<file path="src/rtl/mem_arb_pkg.sv">
// Shared types for the memory-port arbiter: FSM states, port owner and default widths.
package mem_arb_pkg;

  localparam int ADDR_W_DEF  = 28;
  localparam int BLOCK_W_DEF = 128;

  typedef enum logic [1:0] {
    ST_IDLE    = 2'd0,
    ST_ISSUE   = 2'd1,
    ST_WAIT    = 2'd2,
    ST_RELEASE = 2'd3
  } arb_state_t;

  typedef enum logic [1:0] {
    OWN_NONE = 2'd0,
    OWN_I    = 2'd1,
    OWN_D    = 2'd2
  } arb_owner_t;

endpackage

</file>
<file path="src/rtl/mem_arb_pick.sv">
// Combinational chooser: dcache has priority unless the icache has waited
// through STARVE_LIMIT consecutive dcache grants. Write-back beats refill.
module mem_arb_pick
  import mem_arb_pkg::*;
#(
  parameter int STARVE_LIMIT = 4
) (
  input  logic       i_req,
  input  logic       d_rd,
  input  logic       d_wr,
  input  logic [3:0] starve_cnt,
  output arb_owner_t owner,
  output logic       is_write
);

  logic d_req;
  logic i_forced;

  always_comb begin
    d_req    = d_rd | d_wr;
    i_forced = i_req && (starve_cnt == 4'(STARVE_LIMIT));
    owner    = OWN_NONE;
    is_write = 1'b0;
    if (d_req && !i_forced) begin
      owner    = OWN_D;
      is_write = d_wr;
    end else if (i_req) begin
      owner = OWN_I;
    end
  end

endmodule

</file>
<file path="src/rtl/mem_port_arbiter.sv">
// Shares one main-memory port between icache refills and dcache refill/write-back,
// presenting each cache with its own busywait-style port.
module mem_port_arbiter
  import mem_arb_pkg::*;
#(
  parameter int ADDR_W       = ADDR_W_DEF,
  parameter int BLOCK_W      = BLOCK_W_DEF,
  parameter int STARVE_LIMIT = 4
) (
  input  logic               clk,
  input  logic               reset,
  input  logic               i_mem_read,
  input  logic [ADDR_W-1:0]  i_mem_address,
  output logic [BLOCK_W-1:0] i_mem_readdata,
  output logic               i_mem_busywait,
  input  logic               d_mem_read,
  input  logic               d_mem_write,
  input  logic [ADDR_W-1:0]  d_mem_address,
  input  logic [BLOCK_W-1:0] d_mem_writedata,
  output logic [BLOCK_W-1:0] d_mem_readdata,
  output logic               d_mem_busywait,
  output logic               mem_read,
  output logic               mem_write,
  output logic [ADDR_W-1:0]  mem_address,
  output logic [BLOCK_W-1:0] mem_writedata,
  input  logic [BLOCK_W-1:0] mem_readdata,
  input  logic               mem_busywait,
  output logic               grant_i,
  output logic               grant_d
);

  arb_state_t         state;
  arb_owner_t         owner;
  arb_owner_t         pick_owner;
  logic               pick_write;
  logic               cmd_rd;
  logic               cmd_wr;
  logic [ADDR_W-1:0]  addr_q;
  logic [BLOCK_W-1:0] wdata_q;
  logic [3:0]         starve_cnt;
  logic               any_req;
  logic               done;
  logic               cmd_phase;

  assign any_req   = i_mem_read | d_mem_read | d_mem_write;
  assign done      = (state == ST_WAIT) && !mem_busywait;
  assign cmd_phase = (state == ST_ISSUE) || ((state == ST_WAIT) && mem_busywait);

  mem_arb_pick #(
    .STARVE_LIMIT(STARVE_LIMIT)
  ) u_pick (
    .i_req      (i_mem_read),
    .d_rd       (d_mem_read),
    .d_wr       (d_mem_write),
    .starve_cnt (starve_cnt),
    .owner      (pick_owner),
    .is_write   (pick_write)
  );

  always_ff @(posedge clk or negedge reset) begin
    if (!reset) begin
      state      <= ST_IDLE;
      owner      <= OWN_NONE;
      cmd_rd     <= 1'b0;
      cmd_wr     <= 1'b0;
      addr_q     <= '0;
      wdata_q    <= '0;
      starve_cnt <= '0;
    end else begin
      case (state)
        ST_IDLE: begin
          if (any_req) begin
            owner   <= pick_owner;
            cmd_wr  <= pick_write;
            cmd_rd  <= !pick_write;
            addr_q  <= (pick_owner == OWN_I) ? i_mem_address : d_mem_address;
            wdata_q <= pick_write ? d_mem_writedata : '0;
            state   <= ST_ISSUE;
          end
          // Only consecutive dcache wins over a waiting icache count toward starvation.
          if ((pick_owner == OWN_I) || !i_mem_read) begin
            starve_cnt <= '0;
          end else if ((pick_owner == OWN_D) && (starve_cnt < 4'(STARVE_LIMIT))) begin
            starve_cnt <= starve_cnt + 4'd1;
          end
        end
        ST_ISSUE: state <= ST_WAIT;
        ST_WAIT: begin
          if (!mem_busywait) begin
            state <= ST_RELEASE;
          end
        end
        ST_RELEASE: begin
          owner <= OWN_NONE;
          state <= ST_IDLE;
        end
        default: state <= ST_IDLE;
      endcase
    end
  end

  assign mem_read       = cmd_rd && cmd_phase;
  assign mem_write      = cmd_wr && cmd_phase;
  assign mem_address    = addr_q;
  assign mem_writedata  = wdata_q;

  assign i_mem_readdata = mem_readdata;
  assign d_mem_readdata = mem_readdata;

  // A requester stalls until its own completion cycle, including while waiting for a grant.
  assign i_mem_busywait = i_mem_read && !((owner == OWN_I) && done);
  assign d_mem_busywait = (d_mem_read || d_mem_write) && !((owner == OWN_D) && done);

  assign grant_i = (state != ST_IDLE) && (owner == OWN_I);
  assign grant_d = (state != ST_IDLE) && (owner == OWN_D);

endmodule

</file>
<file path="config.mk">
export PLATFORM = ihp-sg13g2
export DESIGN_NAME = mem_port_arbiter
export DESIGN_NICKNAME = d
export VERILOG_FILES = /design/src/rtl/mem_arb_pkg.sv /design/src/rtl/mem_arb_pick.sv /design/src/rtl/mem_port_arbiter.sv
export SDC_FILE = /design/constraint.sdc
export NUM_CORES = 1
export LEC_CHECK = 0
export ABC_AREA = 1
export BUFFER_PORTS_ARGS = -buffer_cell sg13g2_buf_4
export CELL_PAD_IN_SITES_DETAIL_PLACEMENT = 1
export CELL_PAD_IN_SITES_GLOBAL_PLACEMENT = 2
export CORE_ASPECT_RATIO = 1.1
export CORE_MARGIN = 20
export CORE_UTILIZATION = 23
export CTS_BUF_LIST = sg13g2_buf_8
export DETAILED_ROUTE_END_ITERATION = 10
export HOLD_SLACK_MARGIN = 0.1
export PLACE_DENSITY_LB_ADDON = 0.12
export SLEW_MARGIN = 20
export SYNTH_ARGS = -nofsm -noshare
export SYNTH_HDL_FRONTEND = slang
export SYNTH_SLANG_ARGS = --single-unit
</file>
<file path="constraint.sdc">
create_clock -name clk -period 1.2 [get_ports clk]
set_input_delay 0 -clock clk [delete_from_list [all_inputs] [get_ports clk]]
set_output_delay 0 -clock clk [all_outputs]
set_load 0.01 [all_outputs]
</file>
== Word-level counts from Yosys, hierarchy flattened ==
Index checks and enable logic that the tools add are counted.

* Bits in registers: 166
* Memory bits (writable): 0
* Bits of input ports: 318
* Memories: 0
* Logic and storage cells: 64
* Bits in read-only memories: 0
* Output and inout port bits: 418
* Latch bits: 0

* Multipliers: 0
* $add $sub $neg: 1
* Equality and inequality tests: 10
* Bitwise operators: 3
* Muxes and demuxes: 12
* Reduce and logical (&&, ||, !) cells: 30
* Shift operators: 0
* $lt $le $gt $ge: 1
* Div/mod/pow operators: 0

{| class="wikitable"
|+ Operators with widths
! operator !! number
|-
| $mux 128 || 1
|-
| $mux 28 || 1
|-
| $logic_and 1x1->1 || 13
|-
| $eq 2x2->1 const B || 4
|-
| $mux 2 || 4
|-
| $mux 4 || 2
|-
| $pmux 2 s4 || 1
|-
| $reduce_and 2->1 || 4
|-
| $eq 2x1->1 const B || 3
|-
| $logic_not 1->1 || 6
|-
| $reduce_bool 2->1 || 3
|-
| $add 4x1->4 const B || 1
|-
| $eq 4x3->1 const B || 1
|-
| $lt 4x3->1 const B || 1
|-
| $ne 2x2->1 const B || 2
|-
| $pmux 2 s2 || 1
|-
| $logic_or 1x1->1 || 3
|-
| $or 1x1->1 || 3
|-
| $logic_not 2->1 || 1
|-
| $mux 1 || 2
|}

== Logic depth before layout (Yosys ltp) ==
Gate-level depths: netlist of the first run.

* Depth in word-level cells: 9
* Depth in mapped cells: 10
* Gate-level depth less buffers: 8

== Hierarchy ==
Synthesis of the first run repeated with hierarchy kept, for this count alone.

* Cells, all modules: 1028
* Area, all modules: 15562.1 sq um

{| class="wikitable"
|+ Modules (own cells, without submodules)
! module !! area each (sq um) !! instances !! seq. area each (sq um) !! cells each
|-
| mem_port_arbiter || 15473.2 || 1 || 8132.1 || 1017
|-
| mem_arb_pick || 88.9 || 1 || 0.0 || 11
|}

== Worst setup path before layout of the first run ==
No wires, ideal clock.

* Path kind: reg-to-reg
* Start: register state[1]
* End: register wdata_q[0] (netlist: mem_writedata[0])
* Cell stages (with the launch flop): 9
* Data required time: 1.073 ns
* Arrival time: 0.869 ns
* Slack: 0.204 ns
* Cells stage by stage: dfrbpq_1 nor2_2 inv_1 a21oi_2 nand2_1 buf_2 buf_4 buf_4 o21ai_1

* Longest elaborated chain between the ends: 2

{| class="wikitable"
|+ RTL lines
! item !! line !! RTL
|-
| start, declared || mem_port_arbiter.sv:32 || <nowiki>arb_state_t state;</nowiki>
|-
| start signal, assigned || mem_port_arbiter.sv:62 || <nowiki>state <= ST_IDLE;</nowiki>
|-
| start signal, assigned || mem_port_arbiter.sv:78 || <nowiki>state <= ST_ISSUE;</nowiki>
|-
| start signal, assigned || mem_port_arbiter.sv:87 || <nowiki>ST_ISSUE: state <= ST_WAIT;</nowiki>
|-
| $logic_not 2->1 || mem_port_arbiter.sv:70 || <nowiki>case (state)</nowiki>
|-
| $reduce_and 2->1 (no source line) || n/a ||
|-
| end signal, assigned || mem_port_arbiter.sv:77 || <nowiki>wdata_q <= pick_write ? d_mem_writedata : '0;</nowiki>
|-
| end, declared || mem_port_arbiter.sv:39 || <nowiki>logic [BLOCK_W-1:0] wdata_q;</nowiki>
|}

Every way passes these cells.
A chain may end at the register's enable or synchronous reset.

== Worst setup path after layout of the first run ==
* Start: register state[1]
* End: register wdata_q[1] (netlist: mem_writedata[1])

Same word-level chain as after synthesis.

==> results of run 1 <==
-- critical path, stage by stage (launching register included) --
cell and delay, ps:
dfrbpq_1 180, nor2_2 70, inv_1 50, a21oi_2 120, inv_4 80, buf_8 100, buf_2 90, buf_2 120
buf_1 80, nand2_1 30, o21ai_1 40
-- synthesized netlist by cell type --
library cell,number,area share
dfrbpq_1,166,0.54
and2_1,2,0.0012
xnor2_1,1,0.00096
buf_1,271,0.13
a21oi_1,5,0.0030
nor3_1,2,0.0012
nand4_1,4,0.0029
nand2_1,227,0.11
xor2_1,1,0.00096
nand2b_1,3,0.0018
nor2b_1,2,0.0012
a21oi_2,1,0.00096
nand3_1,56,0.033
buf_2,6,0.0036
o21ai_1,131,0.078
inv_2,1,0.00048
nor2_2,1,0.00072
inv_1,195,0.070
buf_4,23,0.022
nor2_1,8,0.0038
-- cell type report --
cell class,instances,area (um2)
fill,4438,39300
timing repair buffer,786,11500
sequential,166,8130
multi-input combinational,444,3650
clock buffer,49,1160
inverter,196,1070
clock inverter,6,32.7
-- power by group through the flow --
stage	sequential [mW]	combinational, mW	clock [mW]
floorplan	12.2	2.59	0
global placement	12.0	7.60	0
detailed placement	12.0	7.63	0
CTS	12.0	8.36	4.90
global route	12.2	9.22	5.14
finish	12.0	8.36	4.76
-- per-layer routing --
layer / track usage / vias to the layer above / wire, um
Metal3: 0.143 / 47 / 27400
Metal5: 0.00117 / - / 213
Metal4: 0.000544 / 4 / 247
Metal1: - / 4293 / -
Metal2: 0.178 / 3879 / 29200
-- cell families (layout without fill, tap and decap cells) --
group,Yosys count,count (layout),share of synthesized area
buffers and inverters,496,1037,0.226
and+or+nand+nor,305,305,0.155
DFF,166,166,0.536
AOI/OAI and AO/OA,137,137,0.0822
xor gates and xnor gates,2,2,0.00191
-- flip-flops by register name (all words and copies together) (netlist names) --
signal and count:
mem_writedata 128, cmd_wr 1, starve_cnt 4, cmd_rd 1
owner 2, mem_address 28, state 2
-- per-stage QoR --
| stage | hold WS (ps) | cell area (um2) | setup TNS, ps |
|---|---|---|---|
| after global routing | 214 | 25500 | -10.2 |
| after CTS | -50.1 | 24600 | 0 |
| after global placement | 0.0541 | 19000 | 0 |
| after detailed placement | 0.0541 | 19000 | -703 |
| after floorplan | 66.9 | 15200 | 0 |
| final | 246 | 25500 | 0 |
-- repair_timing --
item,in CTS,in global routing
hold endpoints to repair,430,85
hold buffers,267,51
resized for setup,3,19
endpoints found under the setup margin,16,122
-- final timing paths --
kind | start | end | slack, ps | depth (start not counted)
setup reg to reg | state[1] | mem_writedata[1] | 110 | 10
hold / removal | d_mem_writedata[26] | mem_writedata[26] | 250 | 4
hold reg to reg | mem_writedata[74] | mem_writedata[74] | 290 | 2
max in group asynchronous | reset | mem_writedata[104] | 340 | 5
min in group asynchronous | reset | mem_address[17] | 440 | 3
setup / recovery | state[1] | mem_writedata[1] | 110 | 10
==> metrics.md, run 1 <==
| Metric | Value |
|---|---|
| Slew @ Worst Pin | 239 ps |
| Final Max Slew Viols | 0 |
| VDD IR-drop max | 15.7 mV |
| Antenna Cells | 0 |
| GR Overflow Total | 0 |
| Net Count, Synth | 1424 |
| Cts bufs inserted | 49 |
| DIE HEIGHT | 309 um |
| Place WS | -68.6 ps |
| Synth warn | 1 |
| Final Util | 0.394 |
| Port Buffer Count | 351 |
| Net switching power | 6.64 mW |
| Initial DRT Pass Iterations | 4 |
| Max_cap viols | 0 |
| Final wirelength | 57100 um |
| RePlAce Congestion | 0.584 |
| Clk buf depth | 3 |
| Avg WL per Cell | 34.7 um |
| Cell count after synthesis | 1106 |
| Most frequent cells in the layout | buf_4 (359), dlygate4sd3_1 (318), nand2_1 (224) |
| Placed cells | 1274 |
| Core area | 64800 um2 |
| RSZ-0062 raised after global routing | true |
| Clock Pin Slew Worst Setup and Hold Paths | 30 ps |
| Post-route setup slack | 114 ps |
| Total power | 25.1 mW |
| Sw Ratio | 0.265 |
| Tapcells | 0 |
| Slew headroom | 0.905 |
| Skew-Pair Late Insertion Delay | 310 ps |
| Synth Register Bits | 166 |
| HPWL after DPL | 39700 um |
| Seq/Total Area, Yosys | 0.536 |
| First-iteration detailed-routing DRC count | 271 |
| Worst setup path class | register to register |
| Post-route ant nets | 0 |
| Final Hold Viols | 0 |
| Clock power share | 0.190 |
| Die W | 285 um |
| Initial antenna violation count | 0 |
| Layout area overhead | 68.0% |
| Comb pwr share | 0.333 |
| Status | finished with violations |
| Flop pwr share | 0.477 |
| Commonest non-fill, non-tap cell in the layout | buf_4 |
| Final period utilization | 0.905 |
| Failing checks | fanout limit |
| Setup Viol. Count Final | 0 |
| Cell Area, Synth | 15200 um2 |
| All-Layer GR Usage | 0.0799 |
| Leak pwr | 2590 nW |
| Layout net count | 1961 |
| Power Dens Cells | 983 nW/um2 |
| Crit path max fanout | 8 |
| H-tree Lvls | 5 |
| Vias per Instance | 4.99 |
| WP data required | 1390 ps |
| Setup crit end kind | register |
| First-pass GRT wire length | 77300 um |
| Avg Inst Size Synth | 13.7 um2 |
| Core Rows | 70 |
| CTS tree | done |
| Netlist cell types | 20 |
| CTS sink count | 166 |
| Setup Skew | 4.80 ps |
| Full die area | 88200 um2 |
| Worst min-delay path class | input port to register |
| Layout cell share with drive strength beyond 1 | 0.280 |
| Startpoint types | register |
| CTS Root Buffer Type | buf_8 |
| Post-route insts no fill | 1647 |
| Largest net degree at the start of global routing | 17 |
| IO Count | 736 |
| Tmin final | 1090 ps |
| Initial Util | 0.234 |
| DRC | 0 |
| Internal power | 18.4 mW |
| Fmax | 921 MHz |
| Via count | 8223 |
| Vias in the first global route | 9492 |
| Max-fanout violation count | 1 |
| Worst Path Arrival | 1280 ps |
| Post-CTS setup buffer count | 0 |
No activity file was read; power rests on OpenSTA's default activity.
==> inputs of run 2 (changes only) <==
--- a/config.mk
+++ b/config.mk
@@ -5,13 +5,12 @@
 export SDC_FILE = /design/constraint.sdc
 export NUM_CORES = 1
 export LEC_CHECK = 0
-export ABC_AREA = 1
 export BUFFER_PORTS_ARGS = -buffer_cell sg13g2_buf_4
 export CELL_PAD_IN_SITES_DETAIL_PLACEMENT = 1
 export CELL_PAD_IN_SITES_GLOBAL_PLACEMENT = 2
 export CORE_ASPECT_RATIO = 1.1
 export CORE_MARGIN = 20
-export CORE_UTILIZATION = 23
+export CORE_UTILIZATION = 24
 export CTS_BUF_LIST = sg13g2_buf_8
 export DETAILED_ROUTE_END_ITERATION = 10
 export HOLD_SLACK_MARGIN = 0.1
==> metrics.md, run 2 <==
| Metric | Value |
|---|---|
| First-iteration detailed-routing DRC count | 227 |
| Via count | 8680 |
| Antenna Cells | 0 |
| WP data required | 1370 ps |
| Cell count after synthesis | 1146 |
| Final wirelength | 59000 um |
| Synth warn | 1 |
| Clock Pin Slew Worst Setup and Hold Paths | 30 ps |
| CP max stage cell | dfrbpq_1 |
| Simple-Gate Fraction of Synth Area | 0.127 |
| Placed cells | 1310 |
| H-tree Lvls | 5 |
| Final Util | 0.395 |
| Worst min-delay path class | input port to register |
| Net Count, Synth | 1464 |
| Synth area leader | dfrbpq_1 |
| All-Layer GR Usage | 0.0803 |
| Most frequent cells in the layout | buf_4 (365), dlygate4sd3_1 (317), nand2_1 (184) |
| Die W | 290 um |
| Critical path cell sequence | nor2_2 -> o21ai_1 -> buf_4 -> buf_8 -> buf_2 -> buf_2 -> nand2_1 -> o21ai_1 |
| Largest family of logic cells by synthesized area | buffers and inverters |
| Startpoint types | register |
| Setup Viol. Count Final | 0 |
| Clk buf depth | 3 |
| Initial Util | 0.246 |
| Compound-Gate Fraction of Synth Area | 0.119 |
| Leak pwr | 2670 nW |
| DIE HEIGHT | 315 um |
| Post-DP Area | 20000 um2 |
| Failing checks | fanout limit |
| CTS Root Buffer Type | buf_8 |
| GR Overflow Total | 0 |
| Top-area cell type share of the netlist area | 0.494 |
| Avg Inst Size Synth | 14.4 um2 |
| Total power | 24.4 mW |
| Cell Area, Synth | 16500 um2 |
| Post-route setup slack | 107 ps |
| Layout area overhead | 60.7% |
| Setup Skew | 6.84 ps |
| Post-route cell area | 26400 um2 |
| Worst Path Arrival | 1270 ps |
| Xor and xnor fraction of the mapped netlist area | 0 |
| Netlist cell types | 26 |
| Dominant cells by area after synthesis | dfrbpq_1 (49%), buf_1 (12%), o21ai_1 (9.1%) |
| Post-route insts no fill | 1685 |
| Vias per Instance | 5.15 |
| Max incr delay on CP | 200 ps |
| Status | finished with violations |
| Initial antenna violation count | 0 |
| First-pass GRT wire length | 80900 um |
| Max reg flops | 128 |
| Place WS | 16.8 ps |
| Worst setup path class | register to register |
| Setup crit end kind | register |
| Ys flop type | dfrbpq_1 |
| Initial DRT Pass Iterations | 4 |
| Vias in the first global route | 9991 |
| Final period utilization | 0.911 |
| Layout net count | 1999 |
| WHS | 228 ps |
| Multiplexer share of the synthesized area | 0.0309 |
| CTS sink count | 166 |
| Core Rows | 71 |
| DRC | 0 |
| Core area | 66900 um2 |
| Full die area | 91100 um2 |
| Cts bufs inserted | 49 |
| Synth Register Bits | 166 |
| Avg WL per Cell | 35.0 um |
| Commonest non-fill, non-tap cell in the layout | buf_4 |
| Tapcells | 0 |
| Post-route ant nets | 0 |
| Tmin final | 1090 ps |
| Max-fanout violation count | 1 |
| Setup_tns | 0 ps |
| Final Max Slew Viols | 0 |
| Port Buffer Count | 351 |
| Largest net degree at the start of global routing | 17 |
| CTS tree | done |
| Power Dens Cells | 924 nW/um2 |
| Slew @ Worst Pin | 288 ps |
| RePlAce Congestion | 0.597 |
| HPWL after DPL | 41000 um |
| Skew-Pair Late Insertion Delay | 310 ps |
| Seq/Total Area, Yosys | 0.494 |
| IO Count | 736 |
| Max_cap viols | 0 |
| Fmax | 915 MHz |
| Slew headroom | 0.885 |
| Final Hold Viols | 0 |
| Commonest cells in the netlist | buf_1 (272), nand2_1 (184), dfrbpq_1 (166) |
| Most instantiated library cell after synthesis | buf_1 |
| RSZ-0062 raised after global routing | false |
| Layout cell share with drive strength beyond 1 | 0.274 |
| Crit path max fanout | 8 |
| VDD IR-drop max | 15.6 mV |
-- run 2: cell count changes after synthesis, sizes merged, moves of 29 or more --
cell    change
nand3      -52
nand2      -42
a22oi      +29
nand2b     +29
o21ai      +34
inv        -35
-- run 2: worst max-delay path, delay by kind of cell, from the launching register on --
family                 cells  cell delay [ps]
and+or+nand+nor            2              150
DFF                        1              200
buffers and inverters      4              480
AOI/OAI and AO/OA          2              130
-- run 2: logic make-up after synthesis --
group                  after synthesis
buffers and inverters              474
AND/OR/NAND/NOR                    271
AO/OA/AOI/OAI                      207
flip-flops                         166
multiplexers                        28
-- run 2: repair_timing --
item	4_1_cts	5_1_grt
gates cloned	0	0
endpoints found under the setup margin	2	47
hold buffers	274	43
setup buffers	0	3
hold endpoints to repair	425	62
pin swaps	0	3
gates resized for setup	1	9
-- run 2: worst paths after layout --
check / depth (start not counted) / slack, ps / from / endpoint
hold / removal: 6 / 230 / d_mem_read / mem_address[16]
min in group asynchronous: 3 / 420 / reset / mem_writedata[63]
setup reg to reg: 8 / 110 / state[0] / mem_writedata[38]
setup / recovery: 8 / 110 / state[0] / mem_writedata[38]
hold reg to reg: 2 / 280 / mem_writedata[97] / mem_writedata[97]
max in group asynchronous: 4 / 400 / reset / mem_writedata[47]
-- run 2: cell type report --
class / count / area (um2)
Clock buffer: 49 / 1160
Sequential cell: 166 / 8130
Fill cell: 4547 / 40400
Clock inverter: 6 / 32.7
Multi-Input combinational cell: 506 / 4560
Inverter: 161 / 878
Timing Repair Buffer: 797 / 11700
-- run 2: power by group --
group          total (mW)  internal [mW]  switching (mW)
clock network        4.78           3.01            1.77
logic                8.35           4.49            3.87
registers            11.3           10.5           0.799
-- run 2: metal layers --
metal / vias up / share of wire / global-route usage / routed length [um]
Metal4: 2 / 0.0058 / 0.00123 / 344
Metal1: 4504 / - / - / -
Metal2: 4129 / 0.51 / 0.175 / 29900
Metal3: 45 / 0.49 / 0.147 / 28700
Metal5: - / 0.00078 / 0.000262 / 46
==> inputs of run 3 (changes only) <==
--- a/config.mk
+++ b/config.mk
@@ -11,7 +11,7 @@
 export CORE_ASPECT_RATIO = 1.1
 export CORE_MARGIN = 20
 export CORE_UTILIZATION = 24
-export CTS_BUF_LIST = sg13g2_buf_8
+export CTS_BUF_LIST = sg13g2_buf_2
 export DETAILED_ROUTE_END_ITERATION = 10
 export HOLD_SLACK_MARGIN = 0.1
 export PLACE_DENSITY_LB_ADDON = 0.12
==> metrics.md, run 3 (synthesis results as in run 2) <==
| Metric | Value |
|---|---|
| Status | finished with violations |
| Failing checks | fanout limit, setup timing |
| Place WS | 16.8 ps |
| Reg2Reg Setup Slack | -110 ps |
| Startpoint types | register |
| Setup crit end kind | register |
| All-Layer GR Usage | 0.0745 |
| Die W | 290 um |
| Slew headroom | 0.888 |
| Setup Viol. Count Final | 3 |
| Critical path cell sequence | buf_8 -> nand2b_1 -> buf_1 -> buf_1 -> buf_1 -> buf_1 -> buf_2 -> buf_2 -> buf_1 -> buf_2 -> buf_2 -> buf_2 -> buf_1 -> nand2b_1 |
| Worst Path Arrival | 1650 ps |
| Max-fanout violation count | 1 |
| HPWL after DPL | 41000 um |
| Avg WL per Cell | 33.7 um |
| Max_cap viols | 0 |
| IO Count | 736 |
| Comb pwr share | 0.408 |
| WP data required | 1540 ps |
| Placed cells | 1310 |
| Post-route ant nets | 0 |
| Skew-Pair Late Insertion Delay | 470 ps |
| Flop pwr share | 0.493 |
| Reg-to-reg critical path endpoint | state[1] |
| Leak pwr | 2550 nW |
| Layout area overhead | 73.8% |
| Vias in the first global route | 9977 |
| Layout net count | 2171 |
| Fmax | 764 MHz |
| VDD IR-drop max | 25.1 mV |
| Final wirelength | 62500 um |
| Post-route insts no fill | 1857 |
| RePlAce Congestion | 0.597 |
| CP endpoint | state[1] |
| Full die area | 91100 um2 |
| H-tree Lvls | 5 |
| Initial antenna violation count | 1 |
| Net switching power | 6.35 mW |
| Max incr delay on CP | 210 ps |
| First-pass GRT wire length | 76300 um |
| CTS sink count | 166 |
| Tmin final | 1310 ps |
| Most used cell, CP | buf_1 |
| Crit path max fanout | 4 |
| Clk buf depth | 3 |
| Commonest non-fill, non-tap cell in the layout | dlygate4sd3_1 |
| Initial Util | 0.246 |
| Most frequent cells in the layout | dlygate4sd3_1 (465), buf_4 (366), nand2_1 (183) |
| CTS tree | done |
| Routed Metal4 length | 347 um |
| DIE HEIGHT | 315 um |
| Metal2 wire length | 33100 um |
| Vias per Instance | 5.01 |
| First-iteration detailed-routing DRC count | 258 |
| Clock Pin Slew Worst Setup and Hold Paths | 70 ps |
| Post-route cell area | 28600 um2 |
| Post-DP Area | 20000 um2 |
| DR WL Metal3 | 29000 um |
| Crit Reg-Reg Startpoint | state[0] |
| Crit. Startpoint | state[0] |
| R2R cell count | 14 |
| Tapcells | 0 |
| Final Hold Viols | 0 |
| Power Dens Cells | 797 nW/um2 |
| Clock power share | 0.100 |
| Setup Skew | 31.7 ps |
| Internal power | 16.4 mW |
| Max reg flops | 128 |
| Worst min-delay path class | input port to register |
| Via count | 9309 |
| Port Buffer Count | 351 |
| RSZ-0062 raised after global routing | true |
| Setup_tns | -124 ps |
| Core Rows | 71 |
| Sw Ratio | 0.279 |
| CP max stage cell | dfrbpq_2 |
| Final Max Slew Viols | 0 |
| CTS Root Buffer Type | buf_2 |
| GR Overflow Total | 0 |
| Core area | 66900 um2 |
| Slew @ Worst Pin | 280 ps |
| Post-route setup slack | -108 ps |
| Final period utilization | 1.09 |
| Initial DRT Pass Iterations | 4 |
| Antenna Cells | 0 |
| DRC | 0 |
| Cts bufs inserted | 49 |
| Layout cell share with drive strength beyond 1 | 0.263 |
| Largest net degree at the start of global routing | 17 |
| Worst setup path class | register to register |
## run 3: how the worst min path moves through the flow
stage,cells past startpoint,slack [ps],to,startpoint
finish,5,190,mem_address[2],d_mem_address[2]
global route,5,100,mem_address[11],d_mem_address[11]
CTS,4,-250,mem_address[17],i_mem_address[17]
detailed placement,0,0.05,d_mem_readdata[16],mem_readdata[16]
global placement,0,0.05,d_mem_readdata[16],mem_readdata[16]
floorplan,1,70,d_mem_readdata[0],mem_readdata[0]
## run 3: cell type report
type,count,area (um2)
sequential,166,8140
timing repair buffer,969,14500
clock inverter,6,32.7
fill,4517,38300
inverter,161,876
clock buffer,49,445
multi-input combinational,506,4590
## run 3: repair_timing
| action | CTS | global route |
|---|---|---|
| gates resized for setup | 20 | 40 |
| setup buffers | 18 | 11 |
| endpoints found under the setup margin | 5 | 144 |
| endpoints found under the hold margin | 462 | 464 |
| hold buffers | 277 | 188 |
| pin swaps | 6 | 4 |
## run 3: metrics by stage
step	utilization	hold WS [ps]	power [mW]
floorplan	-	66.9	14.9
global placement	0.299	0.0541	18.9
detailed placement	0.299	0.0541	18.9
CTS	0.377	-251	22.1
global route	0.428	99.5	24.1
finish	0.428	191	22.8
## run 3: critical path: cells and delay by family, from the launching register on
family / cells / cell delay, ps
buffers and inverters: 12 / 840
DFF: 1 / 210
and+or+nand+nor: 2 / 130
## run 3: routing by layer
metal | up-vias | part of all wire | global-route usage
Metal3 | 36 | 0.46 | 0.142
Metal5 | - | 0.00022 | 0
Metal4 | 2 | 0.0055 | 0.00194
Metal1 | 4839 | - | -
Metal2 | 4432 | 0.53 | 0.155
## run 3: power by group through the flow
| stage | Clock, mW | Sequential (mW) | Combinational (mW) |
|---|---|---|---|
| 2_1_floorplan | 0 | 11.5 | 3.36 |
| 3_3_place_gp | 0 | 11.3 | 7.55 |
| 3_5_place_dp | 0 | 11.4 | 7.59 |
| 4_1_cts | 2.41 | 11.2 | 8.42 |
| 5_1_grt | 2.65 | 11.4 | 10.1 |
| 6_report | 2.27 | 11.2 | 9.29 |
